## src/rtl/jtag_pkg.sv

```systemverilog
// Shared JTAG types: target TAP controller states, host command opcodes,
// host sequencer states and the IEEE 1149.1 TMS transition function.
package jtag_pkg;

  typedef enum logic [3:0] {
    TEST_LOGIC_RESET, RUN_TEST_IDLE,
    SELECT_DR_SCAN, CAPTURE_DR, SHIFT_DR, EXIT1_DR, PAUSE_DR, EXIT2_DR, UPDATE_DR,
    SELECT_IR_SCAN, CAPTURE_IR, SHIFT_IR, EXIT1_IR, PAUSE_IR, EXIT2_IR, UPDATE_IR
  } tap_ctrl_fsm_t;

  typedef enum logic [1:0] {
    HOST_RESET    = 2'd0,
    HOST_SHIFT_IR = 2'd1,
    HOST_SHIFT_DR = 2'd2
  } host_cmd_t;

  typedef enum logic [1:0] {H_IDLE, H_RUN, H_SHIFT, H_RESP} host_state_t;

  function automatic tap_ctrl_fsm_t tap_next_state(input tap_ctrl_fsm_t s, input logic tms);
    tap_ctrl_fsm_t n;
    case (s)
      TEST_LOGIC_RESET: n = tms ? TEST_LOGIC_RESET : RUN_TEST_IDLE;
      RUN_TEST_IDLE:    n = tms ? SELECT_DR_SCAN   : RUN_TEST_IDLE;
      SELECT_DR_SCAN:   n = tms ? SELECT_IR_SCAN   : CAPTURE_DR;
      CAPTURE_DR:       n = tms ? EXIT1_DR         : SHIFT_DR;
      SHIFT_DR:         n = tms ? EXIT1_DR         : SHIFT_DR;
      EXIT1_DR:         n = tms ? UPDATE_DR        : PAUSE_DR;
      PAUSE_DR:         n = tms ? EXIT2_DR         : PAUSE_DR;
      EXIT2_DR:         n = tms ? UPDATE_DR        : SHIFT_DR;
      UPDATE_DR:        n = tms ? SELECT_DR_SCAN   : RUN_TEST_IDLE;
      SELECT_IR_SCAN:   n = tms ? TEST_LOGIC_RESET : CAPTURE_IR;
      CAPTURE_IR:       n = tms ? EXIT1_IR         : SHIFT_IR;
      SHIFT_IR:         n = tms ? EXIT1_IR         : SHIFT_IR;
      EXIT1_IR:         n = tms ? UPDATE_IR        : PAUSE_IR;
      PAUSE_IR:         n = tms ? EXIT2_IR         : PAUSE_IR;
      EXIT2_IR:         n = tms ? UPDATE_IR        : SHIFT_IR;
      UPDATE_IR:        n = tms ? SELECT_DR_SCAN   : RUN_TEST_IDLE;
      default:          n = TEST_LOGIC_RESET;
    endcase
    return n;
  endfunction

endpackage

```

## src/rtl/jtag_tck_gen.sv

```systemverilog
// TCK divider: tck toggles every CLK_DIV enabled clk cycles. The rise/fall
// strobes flag the clk edge on which tck is about to change.
module jtag_tck_gen #(
  parameter int unsigned CLK_DIV = 2
) (
  input  logic clk,
  input  logic trstn,
  input  logic en,
  output logic tck_o,
  output logic tck_rise_c,
  output logic tck_fall_c
);

  localparam int unsigned DIV_W = (CLK_DIV > 1) ? $clog2(CLK_DIV) : 1;

  logic [DIV_W-1:0] cnt_q, cnt_d;
  logic             tck_q, tck_d;
  logic             wrap;

  assign wrap       = en && (cnt_q == DIV_W'(CLK_DIV - 1));
  assign tck_rise_c = wrap && !tck_q;
  assign tck_fall_c = wrap && tck_q;
  assign tck_o      = tck_q;

  always_comb begin
    cnt_d = cnt_q;
    tck_d = tck_q;
    if (!en) begin
      cnt_d = '0;
      tck_d = 1'b0;
    end else if (wrap) begin
      cnt_d = '0;
      tck_d = !tck_q;
    end else begin
      cnt_d = cnt_q + DIV_W'(1);
    end
  end

  always_ff @(posedge clk or negedge trstn) begin
    if (!trstn) begin
      cnt_q <= '0;
      tck_q <= 1'b0;
    end else begin
      cnt_q <= cnt_d;
      tck_q <= tck_d;
    end
  end

endmodule

```

## src/rtl/jtag_host_shifter.sv

```systemverilog
// JTAG TAP master: walks the target TAP through RESET / SHIFT_IR / SHIFT_DR
// sequences, shifts tdi LSB-first and returns the sampled tdo bits.
module jtag_host_shifter
  import jtag_pkg::*;
#(
  parameter int unsigned CLK_DIV = 2,
  parameter int unsigned MAX_LEN = 32,
  parameter int unsigned LEN_W   = $clog2(MAX_LEN + 1)
) (
  input  logic               clk,
  input  logic               trstn,
  input  logic               cmd_valid,
  output logic               cmd_ready,
  input  host_cmd_t          cmd_op,
  input  logic [LEN_W-1:0]   cmd_len,
  input  logic [MAX_LEN-1:0] cmd_data,
  output logic               rsp_valid,
  input  logic               rsp_ready,
  output logic [MAX_LEN-1:0] rsp_data,
  output logic               rsp_err,
  output logic               tck_o,
  output logic               tms_o,
  output logic               tdi_o,
  input  logic               tdo_i,
  output tap_ctrl_fsm_t      tap_state_o
);

  localparam int unsigned SEQ_W = MAX_LEN + 8;
  localparam int unsigned CNT_W = $clog2(SEQ_W + 1);

  host_state_t        state_q, state_d;
  tap_ctrl_fsm_t      tap_state_q, tap_state_d;
  logic               cmd_ready_q, cmd_ready_d;
  logic               rsp_valid_q, rsp_valid_d;
  logic               rsp_err_q, rsp_err_d;
  logic [MAX_LEN-1:0] rsp_data_q, rsp_data_d;
  logic [MAX_LEN-1:0] data_q, data_d;
  logic [SEQ_W-1:0]   tms_seq_q, tms_seq_d;
  logic               tms_q, tms_d, tdi_q, tdi_d;
  logic [CNT_W-1:0]   cyc_q, cyc_d, total_q, total_d, start_q, start_d, len_q, len_d;
  logic [CNT_W-1:0]   hdr;
  logic [SEQ_W-1:0]   seq;
  logic               tck_en, tck_rise_c, tck_fall_c;

  assign tck_en = (state_q == H_RUN) || (state_q == H_SHIFT);

  jtag_tck_gen #(.CLK_DIV(CLK_DIV)) u_tck_gen (
    .clk        (clk),
    .trstn      (trstn),
    .en         (tck_en),
    .tck_o      (tck_o),
    .tck_rise_c (tck_rise_c),
    .tck_fall_c (tck_fall_c)
  );

  function automatic logic in_win(input logic [CNT_W-1:0] k, input logic [CNT_W-1:0] s,
                                  input logic [CNT_W-1:0] n);
    return (k >= s) && (k < s + n);
  endfunction

  always_comb begin
    state_d     = state_q;
    tap_state_d = tap_state_q;
    cmd_ready_d = cmd_ready_q;
    rsp_valid_d = rsp_valid_q;
    rsp_err_d   = rsp_err_q;
    rsp_data_d  = rsp_data_q;
    data_d      = data_q;
    tms_seq_d   = tms_seq_q;
    tms_d       = tms_q;
    tdi_d       = tdi_q;
    cyc_d       = cyc_q;
    total_d     = total_q;
    start_d     = start_q;
    len_d       = len_q;
    hdr         = '0;
    seq         = '0;

    case (state_q)
      H_IDLE: begin
        cmd_ready_d = 1'b1;
        if (cmd_valid && cmd_ready_q) begin
          cmd_ready_d = 1'b0;
          data_d      = cmd_data;
          rsp_data_d  = '0;
          rsp_err_d   = 1'b0;
          cyc_d       = '0;
          tdi_d       = 1'b0;
          if (cmd_op != HOST_RESET && (cmd_len == '0 || cmd_len > LEN_W'(MAX_LEN))) begin
            rsp_err_d   = 1'b1;
            rsp_valid_d = 1'b1;
            state_d     = H_RESP;
          end else begin
            // tms_seq bit k is the TMS value of tck cycle k
            if (cmd_op == HOST_RESET) begin
              seq     = SEQ_W'(5'b11111);
              total_d = CNT_W'(6);
              start_d = '0;
              len_d   = '0;
            end else begin
              hdr     = (cmd_op == HOST_SHIFT_IR) ? CNT_W'(4) : CNT_W'(3);
              len_d   = CNT_W'(cmd_len);
              seq     = ((cmd_op == HOST_SHIFT_IR) ? SEQ_W'(2'b11) : SEQ_W'(1'b1))
                      | (SEQ_W'(2'b11) << (hdr + len_d - CNT_W'(1)));
              total_d = hdr + len_d + CNT_W'(2);
              start_d = hdr;
              if (tap_state_q == TEST_LOGIC_RESET) begin
                seq     = seq << 1;
                total_d = total_d + CNT_W'(1);
                start_d = start_d + CNT_W'(1);
              end
            end
            tms_seq_d = seq;
            tms_d     = seq[0];
            state_d   = H_RUN;
          end
        end
      end

      H_RUN, H_SHIFT: begin
        if (tck_rise_c) begin
          tap_state_d = tap_next_state(tap_state_q, tms_q);
          if (tap_state_q == SHIFT_DR || tap_state_q == SHIFT_IR)
            rsp_data_d = rsp_data_q | (MAX_LEN'(tdo_i) << (cyc_q - start_q));
        end
        if (tck_fall_c) begin
          if (cyc_q == total_q - CNT_W'(1)) begin
            tms_d       = 1'b0;
            tdi_d       = 1'b0;
            rsp_valid_d = 1'b1;
            state_d     = H_RESP;
          end else begin
            cyc_d     = cyc_q + CNT_W'(1);
            tms_seq_d = tms_seq_q >> 1;
            tms_d     = tms_seq_d[0];
            if (in_win(cyc_q, start_q, len_q))
              data_d = data_q >> 1;
            if (in_win(cyc_d, start_q, len_q)) begin
              tdi_d   = data_d[0];
              state_d = H_SHIFT;
            end else begin
              tdi_d   = 1'b0;
              state_d = H_RUN;
            end
          end
        end
      end

      H_RESP: begin
        if (rsp_ready) begin
          rsp_valid_d = 1'b0;
          cmd_ready_d = 1'b0;
          state_d     = H_IDLE;
        end
      end

      default: state_d = H_IDLE;
    endcase
  end

  always_ff @(posedge clk or negedge trstn) begin
    if (!trstn) begin
      state_q     <= H_IDLE;
      tap_state_q <= TEST_LOGIC_RESET;
      cmd_ready_q <= 1'b0;
      rsp_valid_q <= 1'b0;
      rsp_err_q   <= 1'b0;
      rsp_data_q  <= '0;
      data_q      <= '0;
      tms_seq_q   <= '0;
      tms_q       <= 1'b1;
      tdi_q       <= 1'b0;
      cyc_q       <= '0;
      total_q     <= '0;
      start_q     <= '0;
      len_q       <= '0;
    end else begin
      state_q     <= state_d;
      tap_state_q <= tap_state_d;
      cmd_ready_q <= cmd_ready_d;
      rsp_valid_q <= rsp_valid_d;
      rsp_err_q   <= rsp_err_d;
      rsp_data_q  <= rsp_data_d;
      data_q      <= data_d;
      tms_seq_q   <= tms_seq_d;
      tms_q       <= tms_d;
      tdi_q       <= tdi_d;
      cyc_q       <= cyc_d;
      total_q     <= total_d;
      start_q     <= start_d;
      len_q       <= len_d;
    end
  end

  assign cmd_ready   = cmd_ready_q;
  assign rsp_valid   = rsp_valid_q;
  assign rsp_err     = rsp_err_q;
  assign rsp_data    = rsp_data_q;
  assign tms_o       = tms_q;
  assign tdi_o       = tdi_q;
  assign tap_state_o = tap_state_q;

endmodule

```

## config.mk

```make
export PLATFORM = asap7
export DESIGN_NAME = jtag_host_shifter
export DESIGN_NICKNAME = d
export VERILOG_FILES = /design/src/rtl/jtag_pkg.sv /design/src/rtl/jtag_tck_gen.sv /design/src/rtl/jtag_host_shifter.sv
export SDC_FILE = /design/constraint.sdc
export NUM_CORES = 1
export LEC_CHECK = 0
export BUFFER_PORTS_ARGS = -buffer_cell BUFx2_ASAP7_75t_R
export CORE_ASPECT_RATIO = 0.9
export CORE_MARGIN = 0.5
export CORE_UTILIZATION = 40
export CORNER = BC
export DETAILED_ROUTE_END_ITERATION = 10
export PLACE_DENSITY_LB_ADDON = 0.08
export SYNTH_ARGS = -nofsm -noshare
export SYNTH_HDL_FRONTEND = slang
export SYNTH_SLANG_ARGS = --single-unit
```

## constraint.sdc

```tcl
# times in ps, capacitances in fF
create_clock -name clk -period 355 [get_ports clk]
set_input_delay 53.25 -clock clk [delete_from_list [all_inputs] [get_ports clk]]
set_output_delay 53.25 -clock clk [all_outputs]
set_load 3 [all_outputs]
```

==> impl_metrics.csv <==
group,metric,value,unit
route,drt-m2-wl,1310,um
layout,syn_to_final_growth,15.0,%
pwr,vdd_ir_drop_max,8.15,mV
pwr,leakage,80.5,nW
placement,gp_congestion,0.546,
pwr,p_sw,0.00186,W
synthesis,synthCells,947,
clocking,path_clk_slew,13,ps
timing,slew_violations,0,
route,post_drt_via_cell_ratio,7.57,
timing,fmax,2.98,GHz
global_routing,grt_pass1_vias,8538,
layout,nets,1211,
synthesis,synth_seq_area_share,39.9,%
synthesis,syn_area,130,um2
clocking,clk_latency,63,ps
pwr,switching_share,43.3,%
setup_path,cp.required,402,ps
die,die_h,18.1,um
global_routing,overflow,0,
synthesis,synth.avg_cell_area,0.137,um2
layout,drive_gt1_share,34.2,%
route,drt_wl_total,2880,um
clocking,root_buffer,"BUFx4",
synthesis,synth_area_leaders,"DFFASRHQNx1 (40%), OA211x2 (5.8%), AOI21x1 (5.7%)",
run,cap_viol_max_count,0,
route,ant_nets,0,
global_routing,grt_pass1_wl,4550,um
setup_path,reg2reg_depth,12,
clocking,htreeDepth,4,
pwr,power_frac_seq,26.6,%
timing,setup_ws,19.4,ps
placement,place_hpwl,2040,um
layout,postLayoutCoreUtil,46.5,%
setup_path,crit_type,"reg2reg",
layout,fillers,1818,
synthesis,yosysTopAreaCellShare,39.9,%
timing,setup_viol,0,
timing,relSlewSlack,29.0,%
die,core-area,322,um2
setup_path,reg2reg_slack,19,ps
setup_path,reg2reg_to,"data_q[4]$_DFFE_PN0P_",
layout,seq_area,51.9,um2
pwr,p_int,0.00243,W
route,vias,9840,
status,status,"complete, no violations",
timing,fin_crit,336,ps
setup_path,critPathLaunch,"len_q[0]$_DFFE_PN0P_",
global_routing,track_usage,9.77,%
route,drt-initial-drc-count,327,
die,rows,63,
route,wl_m3,1350,um
timing,rsz0062_at_grt,"no",
layout,num_antenna_cells,0,
synthesis,async_flop_share,100,%
worst_hold_path,holdCritPathClass,"in2async",
placement,dp_slack,10.8,ps
timing,tightest_slew,227,ps
route,wl_m4,183,um
layout,final_cells,1300,
synthesis,yosys.area.top_type,"DFFASRHQNx1",
setup_path,critPathCaptureType,"register",
placement,portBuffers,86,
pwr,combPwrFrac,59.4,%
global_routing,grt_max_degree,65,
route,routedWlPerCell,2.22,um
clocking,clock_sinks,137,
die,die_area,363,um2
setup_path,cp.arrival,383,ps
clocking,cts_inserted_buffers,17,
timing,fin_skew,4.75,ps
synthesis,ys_warn_count,1,
timing,fin_crit_sh,94.5,%
layout,multi_input_area,69.0,um2
synthesis,ys_ff_latch,137,
synthesis,synth_ff_type,"DFFASRHQNx1",
setup_path,r2r-start,"len_q[0]$_DFFE_PN0P_",
route,drc,0,
route,dr.pass1.iters,4,
setup_path,crit_fanout,15,
clocking,cts_tree,"done",
clocking,postCtsSetupRepairBufs,0,
pwr,clockPowerShare,14.0,%
die,io_pins,87,
timing,finalHoldViolations,0,
clocking,clockBufferDepth,2,
setup_path,start_kind,"register",
die,die_w,20.0,um
synthesis,ys_types,41,
placement,dp.cells,1267,
layout,layout_common_cells,"DFFASRHQNx1 (137), TIEHIx1 (137), INVx1 (87)",
die,initial_core_util,40.4,%
pwr,p_per_area,28600,nW/um2
-- worst max path at each step --
| stage | endpoint | slack, ps |
|---|---|---|
| 6_report | data_q[4]$_DFFE_PN0P_ | 19 |
| 3_5_place_dp | data_q[15]$_DFFE_PN0P_ | 11 |
| 3_3_place_gp | data_q[15]$_DFFE_PN0P_ | 11 |
| 2_1_floorplan | data_q[10]$_DFFE_PN0P_ | -14 |
| 4_1_cts | data_q[4]$_DFFE_PN0P_ | 7 |
| 5_1_grt | data_q[4]$_DFFE_PN0P_ | 10 |
-- critical path: stages (launching register included) --
cell and delay (ps):
DFFASRHQNx1 42, OR2x2 21, FAx1 15, INVx1 12, FAx1 21, BUFx3 23
XNOR2x2 26, OA22x2 18, AO33x2 29, OA211x2 29, OA21x2 30, OA211x2 38
AOI21x1 10
-- flip-flops by register name, indices dropped and copies added (netlist names), 2 cells and up --
signal and flops:
cyc_q 6, rsp_data 32, state_q 2, tms_seq_q 39, data_q 32, len_q 6, start_q 3, tap_state_o 4
total_q 6
-- logic make-up (layout without fill, tap and decap cells) --
| kind of cell | after synthesis | in the layout | synth area share (%) |
|---|---|---|---|
| other cells | 1 | 137 | 0.0336 |
| compound gates | 309 | 310 | 26.7 |
| simple gates | 305 | 305 | 21.2 |
| fa+ha+maj | 8 | 8 | 1.03 |
| flops | 137 | 137 | 39.9 |
| buf+inv | 155 | 245 | 7.18 |
| xor+xnor | 32 | 32 | 3.94 |
-- per-layer routing --
metal	share of wire [%]	track usage, %	vias to the layer above
M1	-	-	3624
M2	45	25.9	5690
M3	47	18.2	465
M4	6.3	1.99	61
M5	1.6	1.93	0
M6	0	0	0
M7	0	0	-
-- area by class of cell --
type	instances	area share, %
Timing Repair Buffer	127	6.78
Clock inverter	11	0.827
Clock buffer	20	2.68
Tap cell	126	2.45
Sequential cell	137	34.7
Inverter	87	2.54
Tie cell	137	4.00
Multi-Input combinational cell	655	46.0
-- through the flow --
step	hold slack [ps]	area [um2]	TNS, ps	total power, W
after floorplan	27.5	136	-418	0.00337
after global placement	37.9	144	0	0.00369
after detailed placement	37.8	144	0	0.00370
after CTS	2.36	150	0	0.00430
after global routing	1.22	150	0	0.00446
final	3.29	150	0	0.00429
-- power by group through the flow --
| stage | clock (W) | combinational (W) | sequential (W) |
|---|---|---|---|
| 2_1_floorplan | 0 | 0.00224 | 0.00112 |
| 3_3_place_gp | 0 | 0.00253 | 0.00116 |
| 3_5_place_dp | 0 | 0.00254 | 0.00115 |
| 4_1_cts | 0.000609 | 0.00254 | 0.00114 |
| 5_1_grt | 0.000626 | 0.00267 | 0.00116 |
| 6_report | 0.000601 | 0.00255 | 0.00114 |
-- Yosys cell counts, types with 3 or more instances --
library cell  number
XOR2x2            10
OA21x2            63
NOR2x1            23
AOI21x1           64
DFFASRHQNx1      137
MAJx2              4
OR2x2             39
BUFx3              4
BUFx2             54
BUFx6f             4
AND3x1            62
NAND2x1           66
OR3x1             40
XNOR2x2           22
FAx1               4
AO21x1            52
AND2x2            33
AND4x1             8
INVx1             87
OA211x2           65
AO221x1           12
OAI21x1           21
AOI22x1            5
AOI211x1           3
AO32x1            15
AND5x1             4
BUFx4f             4
OR5x1              4
OR4x1             20
-- repair_timing --
item,CTS,global route
endpoints found under the setup margin,0,23
resized for setup,0,0
hold endpoints to repair,1,0
hold buffers,1,0
Note: power is estimated with default switching activity, not from simulation.
